## config.mk

```make
export PLATFORM = asap7
export DESIGN_NAME = branch_resolve_unit
export DESIGN_NICKNAME = d
export VERILOG_FILES = /design/src/rtl/branch_resolve_unit.sv
export SDC_FILE = /design/constraint.sdc
export NUM_CORES = 1
export LEC_CHECK = 0
export ABC_AREA = 1
export BUFFER_PORTS_ARGS = -buffer_cell BUFx2_ASAP7_75t_R
export CAP_MARGIN = 15
export CORE_MARGIN = 1
export CORE_UTILIZATION = 45
export CORNER = WC
export DETAILED_ROUTE_END_ITERATION = 6
export MAX_ROUTING_LAYER = M5
export PLACE_DENSITY = 0.65
export SETUP_SLACK_MARGIN = 2.0
export SLEW_MARGIN = 5
export SYNTH_ARGS = -nofsm -noshare
export SYNTH_HDL_FRONTEND = slang
export SYNTH_SLANG_ARGS = --single-unit
```

## constraint.sdc

```tcl
# times in ps, capacitances in fF
create_clock -name clk -period 1100 [get_ports clk]
set_clock_uncertainty 5 [all_clocks]
set_input_delay 55 -clock clk [delete_from_list [all_inputs] [get_ports clk]]
set_output_delay 55 -clock clk [all_outputs]
set_load 3 [all_outputs]
```

## src/rtl/branch_resolve_unit.sv

```systemverilog
// Purpose: resolves conditional branches from comparator flags, computes target/redirect, flags mispredicts, owns a 2-bit BHT.
// Latency: 1 cycle from accept to out_valid; BHT lookup is combinational, training lands on the retire edge.
// Backpressure: one-entry output register; in_ready = ~flush & (~out_valid | out_ready), fields frozen while stalled.
//
// Ports:
//   clk, rst                       clock, synchronous active-high reset
//   flush                          drop held result, block input this cycle
//   in_valid/in_ready              input handshake
//   in_pc, in_imm, in_funct3       branch PC, sign-extended offset, branch type
//   in_pred_taken                  fetch-time prediction
//   ZF, SLTu, SLT                  comparator flags for A vs B
//   out_valid/out_ready            output handshake
//   out_taken, out_target          resolved direction, pc + imm
//   out_mispredict                 resolved direction differs from prediction
//   out_redirect_pc                correct next PC
//   out_illegal                    funct3 is not a branch encoding
//   lookup_pc, lookup_taken        fetch-side BHT read port
module branch_resolve_unit #(
  parameter int          IDX_BITS = 6,
  parameter logic [1:0]  BHT_INIT = 2'b01
) (
  input  logic        clk,
  input  logic        rst,
  input  logic        flush,
  input  logic        in_valid,
  output logic        in_ready,
  input  logic [31:0] in_pc,
  input  logic [31:0] in_imm,
  input  logic [2:0]  in_funct3,
  input  logic        in_pred_taken,
  input  logic        ZF,
  input  logic        SLTu,
  input  logic        SLT,
  output logic        out_valid,
  input  logic        out_ready,
  output logic        out_taken,
  output logic [31:0] out_target,
  output logic        out_mispredict,
  output logic [31:0] out_redirect_pc,
  output logic        out_illegal,
  input  logic [31:0] lookup_pc,
  output logic        lookup_taken
);

  localparam int ENTRIES = 1 << IDX_BITS;

  logic [1:0]          bht [ENTRIES];
  logic [IDX_BITS-1:0] held_idx;   // BHT slot of the branch currently held in the output register
  logic [IDX_BITS-1:0] lookup_idx;
  logic                accept;
  logic                retire_train;
  logic                cond_taken;
  logic                cond_illegal;
  logic [31:0]         target;
  logic [31:0]         fall_thru;
  logic                unused_lookup_bits;

  assign in_ready     = ~flush & (~out_valid | out_ready);
  assign accept       = in_valid & in_ready;
  // A flushed result is thrown away, so it must not train the table either.
  assign retire_train = out_valid & out_ready & ~flush & ~out_illegal;

  assign target    = in_pc + in_imm;
  assign fall_thru = in_pc + 32'd4;

  always_comb begin
    cond_taken   = 1'b0;
    cond_illegal = 1'b0;
    case (in_funct3)
      3'b000:  cond_taken = ZF;
      3'b001:  cond_taken = ~ZF;
      3'b100:  cond_taken = SLT;
      3'b101:  cond_taken = ~SLT;
      3'b110:  cond_taken = SLTu;
      3'b111:  cond_taken = ~SLTu;
      default: cond_illegal = 1'b1;
    endcase
  end

  // No write bypass: a lookup in the training cycle sees the pre-update counter.
  assign lookup_idx         = lookup_pc[IDX_BITS+1:2];
  assign lookup_taken       = bht[lookup_idx][1];
  assign unused_lookup_bits = ^{lookup_pc[31:IDX_BITS+2], lookup_pc[1:0]};

  always_ff @(posedge clk) begin
    if (rst) begin
      out_valid       <= 1'b0;
      out_taken       <= 1'b0;
      out_target      <= '0;
      out_mispredict  <= 1'b0;
      out_redirect_pc <= '0;
      out_illegal     <= 1'b0;
      held_idx        <= '0;
      for (int i = 0; i < ENTRIES; i++) begin
        bht[i] <= BHT_INIT;
      end
    end else begin
      if (retire_train) begin
        if (out_taken && bht[held_idx] != 2'b11) begin
          bht[held_idx] <= bht[held_idx] + 2'd1;
        end else if (!out_taken && bht[held_idx] != 2'b00) begin
          bht[held_idx] <= bht[held_idx] - 2'd1;
        end
      end

      // Data registers only move on accept; flush clears just the valid bit.
      if (accept) begin
        out_taken       <= cond_taken;
        out_target      <= target;
        out_mispredict  <= cond_taken ^ in_pred_taken;
        out_redirect_pc <= cond_taken ? target : fall_thru;
        out_illegal     <= cond_illegal;
        held_idx        <= in_pc[IDX_BITS+1:2];
      end

      if (flush) begin
        out_valid <= 1'b0;
      end else if (accept) begin
        out_valid <= 1'b1;
      end else if (out_ready) begin
        out_valid <= 1'b0;
      end
    end
  end

endmodule

```

# == Word-level counts from Yosys, hierarchy flattened ==
# Memory sizes are Yosys's and may differ from the RTL's. A register that Yosys moved wholly into a read port is not among the register bits.
# Index checks and enable logic that the tools add are counted.
# totals
ff_bits,74
latch_bits,0
mem_bits_rw,128
rom_bits,0
input_bits,108
mem_count,1
# op_classes
add_sub_neg,4
mul,0
div_mod_pow,0
order_cmp,0
eq_ne,6
shift,0
n_mux,22
bitwise,14
reduce_logical,9
# mem_list
name,depth,word_bits,rd,rd_clocked_by_memory_dff,write_ports,line,text
bht,64,2,2,1,64,47,logic [1:0] bht [ENTRIES];
# ops
op,n
$add 32x3->32 const B,1
$add 32x32->32,1
$mux 32,1
$mux 6,3
$mux 1,15
$eq 3x3->1 const B,4
$not 1->1,6
$pmux 1 s6,1
$reduce_or 6->1,1
$and 1x1->1,5
$mux 2,2
$reduce_bool 2->1,2
$reduce_or 2->1,2
$eq 3x1->1 const B,1
$logic_not 3->1,1
$add 2x1->2 const B,1
$logic_and 1x1->1,2
$ne 2x2->1 const B,1
$or 1x1->1,2
$sub 2x1->2 const B,1
$logic_not 1->1,1
$xor 1x1->1,1

# == Depth between registers and ports, before layout ==
# Gate-level depths: netlist of the first run.
# logic_depth
depth_word,10
ltp_mapped,19
depth_no_buf,16

# == Least setup slack after synthesis of the first run ==
# Ideal clock, no wire load.
# synth_timing
path_kind,register to register
start,register with a tool-made name
end,memory bht[6][0]
t_arrival_ps,613.7
t_required_ps,1065.6
setup_slack_ps,451.8
stages_incl_launch_ff,18
synth_period_minus_slack_ps,648.2
path_cell_list,DFFHQNx1 -> BUFx6f -> BUFx12f -> BUFx12f -> NOR2x1 -> INVx1 -> AOI21x1 -> OAI21x1 -> AOI21x1 -> OAI21x1 -> AOI21x1 -> NOR2x1 -> OAI21x1 -> AOI21x1 -> BUFx6f -> NAND3x1 -> NAND2x1 -> NAND2x2
# synth_rtl
item,line
end: declaration,47

==> reports/qor.txt, run 1 <==
Status: finished, final reports clean
Hold path startpoint: in_pc[27]
Top sig layer: M5
RSZ-0062 raised after global routing: no
1st-pass router iterations: 4
FF+latch count, synth: 208
Post-layout min period: 905 ps
Syn Nets: 2,357
Register area share after synthesis: 24.0%
PortBufs: 151
Total number of vias: 19,293
Vias in the first global route: 18,057
Startpoint types: register
HPWL after DPL: 4.51 mm
Pwr Density: 1860 nW/µm²
Drt wl/cell: 2.51 µm
Yosys top cell area share: 24.0%
Clk sink count: 208
CTS buffer count: 15
Top FF cell, synth: DFFHQNx1
Setup TNS: 0 ps
FMAX: 1.10 GHz
M3 WL: 3.16 mm
Largest net degree at the start of global routing: 64
Worst Path Required: 1188 ps
Unique masters post-synth: 37
Place WS: 214 ps
Finished Core Util: 47.9%
Yosys Warn Count: 1
Final Net Count: 2,428
Gpl congestion: 0.665
Share of cells above drive strength 1: 25.0%
# DRC: 0
H-tree depth: 1
WL M2: 2.41 mm
Clock Latency Late Sink: 119 ps
Critical path peak fanout: 37
Worst setup margin: 195 ps
Post-CTS Setup Bufs: 0
Final period utilization: 82.3%
Clock Pin Slew Worst Setup and Hold Paths: 22 ps
Fillers: 2,887
Slew headroom: 23.9%
Grt ovf: 0
Top cells by area, synth: DFFHQNx1 (24%), AOI21x1 (11%), OAI21x1 (9.7%), AO21x1 (6.5%), OA21x2 (6.5%)
Area grow syn2layout: 5.21%
Placed Area: 259 µm²
Setup CP Type: register to register
Die width: 25.7 µm
Maximum VDD drop: 0.763 mV
First-pass GRT wire length: 9.68 mm
Vias per cell: 7.71
Final Cell Area: 266 µm²
Row count: 87
Slew Viols, Final: 0
Full die area: 661 µm²
Syn Inst Count: 2,248
Antenna diodes: 0
Tightest Pin Transition: 244 ps
GRT Total Usage: 14.6%
P_leak: 3190 nW
# setup viols final: 0
Number of max-cap violations: 0
I/O pins: 178
Min Hold Slack: 6.79 ps
Drt first-iter violations: 275
ANT nets after route: 0
Hold Fails Final Rpt: 0
Die Ht: 25.7 µm
Initial Utilization: 45.5%
Max clock buf depth: 3
CTS tree: done
Crit path DAT: 993 ps
Synth area leader: DFFHQNx1
Core ar.: 556 µm²
Mapped Area: 253 µm²
Routed WL: 6.28 mm
Async set-reset flop share out of synthesis: 0%
Hold crit path type: primary input to register
Post-cts resize count: 0
Critical Path Sink Type: register
Root Driver: BUFx8
Avg Inst Size Synth: 0.112 µm²
Wire length on M4: 568 µm
cells by family (layout without fill, tap and decap cells):
group           after synthesis  after routing  synth area share (%)
compound gates              853            853                  37.0
xor+xnor                     46             46                  2.92
fa+ha+maj                     7              7                 0.392
buf+inv                     513            592                  11.7
flops                       208            208                  24.0
simple gates                621            621                  24.0
per-layer routing:
layer / global-route usage, % / vias to the layer above
M7: - / -
M6: - / 0
M5: 1.69 / 0
M4: 2.02 / 122
M3: 24.3 / 1030
M2: 26.1 / 10640
M1: - / 7501
stage by stage:
| stage | std cells | power, mW |
|---|---|---|
| 4_1_cts | 2501 | 0.496 |
| 2_1_floorplan | 2248 | 0.323 |
| 3_3_place_gp | 2455 | 0.344 |
| 6_report | 2501 | 0.494 |
| 3_5_place_dp | 2455 | 0.345 |
| 5_1_grt | 2501 | 0.508 |
final timing paths:
| check | cells after the start | to | slack, ps |
|---|---|---|---|
| worst min register to register | 1 | bht[7][1] | 72 |
| worst max register to register | 16 | bht[2][0] | 195 |
| worst min-delay path | 4 | out_redirect_pc[27] | 7 |
| worst max-delay path | 16 | bht[2][0] | 195 |
synth_stat cells (17+ instances only):
cell,instances
AOI21x1,238
BUFx3,25
XOR2x2,35
OA21x2,160
INVx1,350
OAI21x1,210
NOR2x1,168
AND3x1,94
AND2x2,85
NAND2x1,146
AOI211x1,23
DFFHQNx1,208
OR2x2,17
AO21x1,189
NAND3x1,78
BUFx2,110
sequential cells by signal (all words and copies together), names as in the netlist, named ones only:
| register | flops |
|---|---|
| held_idx | 6 |
| out_target | 32 |
| out_mispredict | 1 |
| out_illegal | 1 |
| out_redirect_pc | 32 |
| out_taken | 1 |
| out_valid | 1 |
| bht | 128 |
power by group:
group	leakage (nW)	internal, mW	switching (mW)
Sequential	593	0.184	0.00390
Clock	125	0.0845	0.0682
Combinational	2470	0.0566	0.0939
placed cells by master (no fill, tap or decap), types with 8 or more instances in the layout:
| cell | netlist | layout |
|---|---|---|
| AND2x2 | 85 | 85 |
| NOR2x1 | 168 | 168 |
| NAND3x1 | 78 | 78 |
| INVx1 | 350 | 347 |
| AND3x1 | 94 | 94 |
| AOI211x1 | 23 | 23 |
| BUFx3 | 25 | 8 |
| AOI21x1 | 238 | 238 |
| DFFHQNx1 | 208 | 205 |
| XNOR2x2 | 11 | 11 |
| AO21x1 | 189 | 189 |
| OA211x2 | 10 | 10 |
| BUFx2 | 110 | 196 |
| NAND2x2 | 10 | 10 |
| BUFx16f | 0 | 12 |
| XOR2x2 | 35 | 35 |
| OR2x2 | 17 | 17 |
| OAI21x1 | 210 | 210 |
| OR3x1 | 15 | 15 |
| OAI22x1 | 11 | 11 |
| NAND2x1 | 146 | 146 |
| OA21x2 | 160 | 160 |
worst max-delay path, stage by stage, from the launching register on:
cell and delay [ps]:
DFFHQNx3 151, INVx4 99, BUFx2 75, NAND2x1 17, INVx1 24, NOR2x1 24
NOR2x1 21, OAI21x1 21, AOI21x1 28, OAI21x1 21, NAND2x1 48, OAI21x1 71
NAND2x2 102, NAND2x1 54, NAND2x1 40, NOR2x1 30, NOR2x1 19
what timing repair did:
action,in CTS,in global routing
hold buffers,21,0
endpoints found under the hold margin,24,0
endpoints found under the setup margin,0,0
area by class of cell:
| cell class | instances | area, µm² | area share (%) |
|---|---|---|---|
| sequential | 208 | 60.7 | 22.8 |
| tap | 174 | 5.07 | 1.91 |
| inverter | 355 | 15.7 | 5.91 |
| clock buffer | 20 | 5.54 | 2.08 |
| timing repair buffer | 212 | 16.0 | 6.01 |
| multi-input combinational | 1527 | 163 | 61.1 |
| clock inverter | 5 | 0.394 | 0.148 |
No activity file was read; power rests on OpenSTA's default activity.
==> inputs of run 2 (changes only) <==
Settings changed: ABC_AREA 1 to 0.
Clock period 1100 ps to 840 ps, I/O delays scaled along.
==> run 2 against run 1 <==
Effect of this change: synthesized cell count decreased by 19%; sequential power is 30% higher; maximum frequency grew 12%; worst hold slack got worse by 2.1 ps; via count decreased by 18%; clock-buffer cell count rose by 1; cell area fell by 14%; sequential share of layout area grew 3.7 points; non-clock buffer count rose by 4; setup slack worse by 160 ps; synthesized area fell by 14%; critical endpoint is now bht[36][0].
==> reports/qor.txt, run 2 <==
Status: finished, final reports clean
M3 WL: 2.43 mm (-23%)
Most common cell in the netlist: DFFHQNx1
Unique masters post-synth: 48 (+30%)
Clock Latency Late Sink: 119 ps (about the same)
Setup TNS: 0 ps (unchanged)
Finished Core Util: 47.6% (-0.25 points)
# DRC: 0 (unchanged)
Synth area leader: DFFHQNx1
Full die area: 576 µm² (-13%)
Final period utilization: 96.1% (+14 points)
Yosys Warn Count: 1 (unchanged)
# setup viols final: 0 (unchanged)
Place WS: 48.0 ps (-166 ps)
Critical path peak fanout: 28 (-24%)
Post-synthesis simple-gate area fraction: 24.5% (+0.45 points)
Hold crit path type: primary input to register
Max reg flops: 128 (unchanged)
Drt wl/cell: 2.47 µm (-1.7%)
WP buf/inv: 2 (-1)
Number of max-cap violations: 0 (unchanged)
Async set-reset flop share out of synthesis: 0% (unchanged)
Largest net degree at the start of global routing: 64 (unchanged)
HPWL after DPL: 3.62 mm (-20%)
Mapped Area: 218 µm² (-14%)
CP Cell Sequence: BUFx6f -> AND2x4 -> OA211x2 -> OR5x1 -> OA211x2 -> AO21x1 -> NAND3x1 -> AO32x2 -> BUFx2 -> AO21x1 -> OA21x2
Critical Path Sink Type: register
Routed WL: 5.02 mm (-20%)
CTS buffer count: 15 (unchanged)
Core ar.: 479 µm² (-14%)
Crit path DAT: 895 ps (-98 ps)
Largest family of logic cells by synthesized area: compound AO/OA/AOI/OAI gates
CP max stage cell: DFFHQNx2
First-pass GRT wire length: 7.66 mm (-21%)
Top cells by area, synth: DFFHQNx1 (28%), AO21x1 (8.3%), NAND2x1 (7.8%), OA211x2 (7.2%), BUFx2 (4.7%)
Pwr Density: 2620 nW/µm² (+41%)
RSZ-0062 raised after global routing: no
Worst Path Required: 927 ps (-260 ps)
Vias in the first global route: 14,587 (-19%)
PortBufs: 151 (unchanged)
Top cells by count, synth: DFFHQNx1 (208), AO21x1 (207), NAND2x1 (193)
Area grow syn2layout: 4.94%
Root Driver: BUFx8
ANT nets after route: 0 (unchanged)
Final Net Count: 1,974 (-19%)
Clock Pin Slew Worst Setup and Hold Paths: 22 ps (about the same)
Compound-Gate Fraction of Synth Area: 28.2% (-8.8 points)
Max clock buf depth: 3 (unchanged)
GRT Total Usage: 13.2% (-1.4 points)
Slew headroom: 19.2% (-4.6 points)
Hold Fails Final Rpt: 0 (unchanged)
Die Ht: 24.0 µm (-6.7%)
Top flop regs: bht x128, out_redirect_pc x32, out_target x32
Tightest Pin Transition: 259 ps (+14.9 ps)
Clk sink count: 208 (unchanged)
XOR/XNOR Fraction of Synth Area: 6.34% (+3.4 points)
Wire length on M4: 401 µm (-29%)
Die width: 24.0 µm (-6.7%)
Post-layout min period: 808 ps (-97.7 ps)
FF+latch count, synth: 208 (unchanged)
Startpoint types: register
Register area share after synthesis: 27.9% (+3.9 points)
Worst setup margin: 32.4 ps (-162 ps)
H-tree depth: 1 (unchanged)
Fillers: 2,506 (-13%)
FMAX: 1.24 GHz (+12%)
Syn Inst Count: 1,818 (-19%)
Syn Nets: 1,927 (-18%)
Commonest non-fill, non-tap cells in the layout: AO21x1 (206), DFFHQNx1 (206), NAND2x1 (193), BUFx2 (189), INVx1 (158)
Top FF cell, synth: DFFHQNx1
Grt ovf: 0 (unchanged)
Maximum VDD drop: 1.91 mV (+150%)
Delay-heaviest family, CP: compound AO/OA/AOI/OAI gates
Setup CP Type: register to register
Post-CTS Setup Bufs: 0 (unchanged)
Largest stage delay, worst path: 121 ps (-30 ps)
CTS tree: done
Adder-cell area share of the yosys netlist: 2.26% (+1.9 points)
Slew Viols, Final: 0 (unchanged)
Total number of vias: 15,798 (-18%)
Yosys top cell area share: 27.9% (+3.9 points)
P_leak: 3010 nW (-5.5%)
Vias per cell: 7.77 (+0.69%)
Initial Utilization: 45.4% (-0.12 points)
Share of cells above drive strength 1: 43.6% (+19 points)
Row count: 81 (-6.9%)
Avg Inst Size Synth: 0.120 µm² (+6.4%)
Antenna diodes: 0 (unchanged)
Biggest register: bht
I/O pins: 178 (unchanged)
Gpl congestion: 0.622 (-6.4%)
WL M2: 2.06 mm (-14%)
1st-pass router iterations: 4 (unchanged)
Drt first-iter violations: 371 (+35%)
==> run 2: cell count changes after synthesis, sizes merged, moves of 30 or more <==
cell   delta
OR2      +63
INV     -194
OA211   +124
NAND3    -74
NOR2    -139
OAI21   -140
NAND2    +76
XNOR2    +31
AOI21   -201
MAJ      +30
OA21     -82
==> run 2: path summary, 6_finish.rpt <==
kind | from | end | slack, ps | cells after the start
worst max-delay path | register | bht[36][0] | 32 | 11
worst min-delay path | rst | out_illegal | 5 | 2
worst max register to register | register | bht[36][0] | 32 | 11
worst min register to register | out_redirect_pc[3] | out_redirect_pc[3] | 82 | 1
==> run 2: area by class of cell <==
cell class              instances  area (µm²)  share of cell area (%)
repair buffers                216        16.8                    7.36
well taps                     162        4.72                    2.07
flip-flops and latches        208        60.7                    26.6
inverters                     161        7.13                    3.12
clock inverters                 3       0.598                   0.262
multi-input cells            1263         133                    58.4
clock buffers                  21        5.07                    2.22
==> run 2: logic make-up after synthesis <==
| family | after synthesis |
|---|---|
| AOI/OAI and AO/OA | 575 |
| xor gates and xnor gates | 86 |
| adders and majority gates | 37 |
| buffers and inverters | 347 |
| DFF | 208 |
| and+or+nand+nor | 565 |
==> run 2: report_power, final <==
part           switching (mW)  total (mW)  internal [mW]
Clock                  0.0881       0.188         0.0994
Combinational          0.0942       0.166         0.0696
Sequential            0.00447       0.246          0.241
==> run 2: timing repair <==
| action | 4_1_cts | 5_1_grt |
|---|---|---|
| hold endpoints to repair | 5 | 0 |
| gates resized for setup | 0 | 0 |
| hold buffers | 7 | 0 |
==> run 2: metrics by stage <==
stage / cells / hold slack (ps) / area (µm²) / power, mW
2_1_floorplan: 1818 / 55.0 / 218 / 0.392
3_5_place_dp: 2003 / 79.8 / 222 / 0.418
3_3_place_gp: 2003 / 80.8 / 222 / 0.418
5_1_grt: 2034 / 0.350 / 228 / 0.615
6_report: 2034 / 4.67 / 228 / 0.599
4_1_cts: 2034 / 1.52 / 228 / 0.602
==> run 2: worst reg2reg max path: stages (launching register included) <==
cell	delay (ps)
DFFHQNx2	121
BUFx6f	65
AND2x4	57
OA211x2	62
OR5x1	79
OA211x2	64
AO21x1	55
NAND3x1	57
AO32x2	68
BUFx2	74
AO21x1	44
OA21x2	33
==> run 2: routing by layer <==
layer,track usage (%),vias to the layer above,share of wire [%]
M7,-,-,0
M6,-,0,0
M5,1.70,0,2.5
M4,1.97,95,8.0
M3,20.9,810,48
M2,24.6,8696,41
M1,-,6197,-
==> inputs of run 3 (changes only) <==
Settings changed: CORE_ASPECT_RATIO from default to 1.25.
==> run 3 against run 2 <==
Effect of this change: via count grew 0.46%; final cell count grew 1.0%; first-iteration DRC count shrank 12%; non-clock buffer count grew 1; total power grew 2.6%; flip-flop and latch count is the same; clock power grew 8%; critical path type unchanged; largest cell class unchanged.
==> reports/qor.txt, run 3 (synthesis gave the netlist of run 2 again) <==
Critical Path Sink Type: register
Routed WL: 5.06 mm (+0.78%)
Tightest Pin Transition: 214 ps (-44.1 ps)
Vias in the first global route: 14,807 (+1.5%)
GRT Total Usage: 13.4% (+0.22 points)
Gpl congestion: 0.628 (+0.95%)
CTS buffer count: 15 (unchanged)
Antenna diodes: 0 (unchanged)
Max reg flops: 128 (unchanged)
Largest net degree at the start of global routing: 70 (+9.4%)
Number of max-cap violations: 0 (unchanged)
P_leak: 3040 nW (+1.0%)
CTS tree: done
Total power: 0.615 mW (+2.6%)
Reg2reg setup slack: 47 ps (+15 ps)
Grt ovf: 0 (unchanged)
Post-cts resize count: 0 (unchanged)
First-pass GRT wire length: 7.74 mm (+0.99%)
ANT nets after route: 0 (unchanged)
Worst setup margin: 47.2 ps (+14.8 ps)
Slew Viols, Final: 0 (unchanged)
Worst Path Required: 929 ps (+2 ps)
Final Net Count: 1,975 (+0.051%)
Final period utilization: 94.4% (-1.8 points)
Status: finished, final reports clean
PortBufs: 151 (unchanged)
Max clock buf depth: 3 (unchanged)
Fillers: 2,461 (-1.8%)
Setup TNS: 0 ps (unchanged)
Full die area: 576 µm² (about the same)
Setup crit end: bht[40][0]
# DRC: 0 (unchanged)
Hold crit path type: primary input to register
Vias per cell: 7.72 (-0.57%)
Row count: 90 (+11%)
Clk sink count: 208 (unchanged)
Commonest non-fill, non-tap cells in the layout: AO21x1 (206), DFFHQNx1 (206), NAND2x1 (193), BUFx2 (190), INVx1 (158)
# setup viols final: 0 (unchanged)
Maximum VDD drop: 1.32 mV (-31%)
Initial Utilization: 45.7% (+0.30 points)
H-tree depth: 1 (unchanged)
Total number of vias: 15,870 (+0.46%)
Post-layout min period: 793 ps (-14.8 ps)
Root Driver: BUFx8
Startpoint types: register
Clock Pin Slew Worst Setup and Hold Paths: 22 ps (about the same)
R2R Path End: bht[40][0]
Setup CP Type: register to register
Drt wl/cell: 2.46 µm (-0.25%)
Drt first-iter violations: 326 (-12%)
FMAX: 1.26 GHz (+1.9%)
1st-pass router iterations: 4 (unchanged)
Critical path peak fanout: 14 (-50%)
FF-to-FF path depth: 12 (+1)
Crit path DAT: 882 ps (-13 ps)
Place WS: 58.2 ps (+10.2 ps)
RSZ-0062 raised after global routing: no
Pwr Density: 2670 nW/µm² (+1.9%)
Biggest register: bht
Core ar.: 476 µm² (-0.66%)
HPWL after DPL: 3.69 mm (+1.9%)
Clock Latency Late Sink: 122 ps (+3 ps)
Die width: 21.7 µm (-9.7%)
I/O pins: 178 (unchanged)
Top flop regs: bht x128, out_redirect_pc x32, out_target x32
Area grow syn2layout: 5.66%
Slew headroom: 33.0% (+14 points)
Die Ht: 26.6 µm (+11%)
Hold Fails Final Rpt: 0 (unchanged)
Share of cells above drive strength 1: 43.7% (+0.090 points)
==> run 3: where the power goes <==
part | internal, mW | leakage (nW) | switching [mW]
sequential | 0.241 | 594 | 0.00438
combinational | 0.0698 | 2320 | 0.0940
clock | 0.112 | 129 | 0.0913
total | 0.422 | 3040 | 0.190
==> run 3: worst min path at each step <==
stage | startpoint | depth (start not counted) | end
after detailed placement | out_redirect_pc[1] | 1 | out_redirect_pc[1]
after CTS | in_pc[21] | 3 | out_redirect_pc[21]
after global placement | out_target[15] | 1 | out_target[15]
after global routing | in_pc[21] | 3 | out_redirect_pc[21]
after floorplan | rst | 2 | out_valid
final | in_pc[29] | 4 | out_redirect_pc[29]
==> run 3: final cells by class <==
cell class	instances	area, µm²	share of cell area [%]
multi-input cells	1263	133	58.0
well taps	180	5.25	2.28
clock buffers	22	5.64	2.45
inverters	161	7.13	3.10
flip-flops and latches	208	60.7	26.4
repair buffers	217	17.1	7.45
clock inverters	4	0.729	0.317
==> run 3: worst max-delay path: stages, from the launching register on <==
cell and delay [ps]:
DFFHQNx3 117, INVx2 55, BUFx2 75, NAND2x1 20
OA211x2 57, OR5x1 84, AO21x1 46, AO21x1 54
AO21x2 57, AO32x2 68, BUFx6f 46, NAND2x1 31
OA21x2 43
==> run 3: what timing repair did <==
item / 4_1_cts / 5_1_grt
setup buffers: 0 / 0
endpoints found under the hold margin: 7 / 0
setup endpoints to repair: 0 / 0
hold buffers: 11 / 0
==> run 3: stage by stage <==
step,instance area (µm²),cells,util [%],hold slack [ps]
floorplan,218,1818,-,55.0
global placement,223,2018,46.8,81.3
detailed placement,223,2018,46.8,80.9
CTS,230,2055,48.3,3.02
global route,230,2055,48.3,2.81
finish,230,2055,48.3,5.47
==> run 3: metal layers <==
layer / up-vias / wire (µm) / track usage (%)
M4: 80 / 362 / 1.56
M1: 6201 / - / -
M2: 8827 / 1980 / 23.3
M6: 0 / 0 / -
M3: 762 / 2630 / 23.2
M5: 0 / 82 / 1.41
M7: - / 0 / -
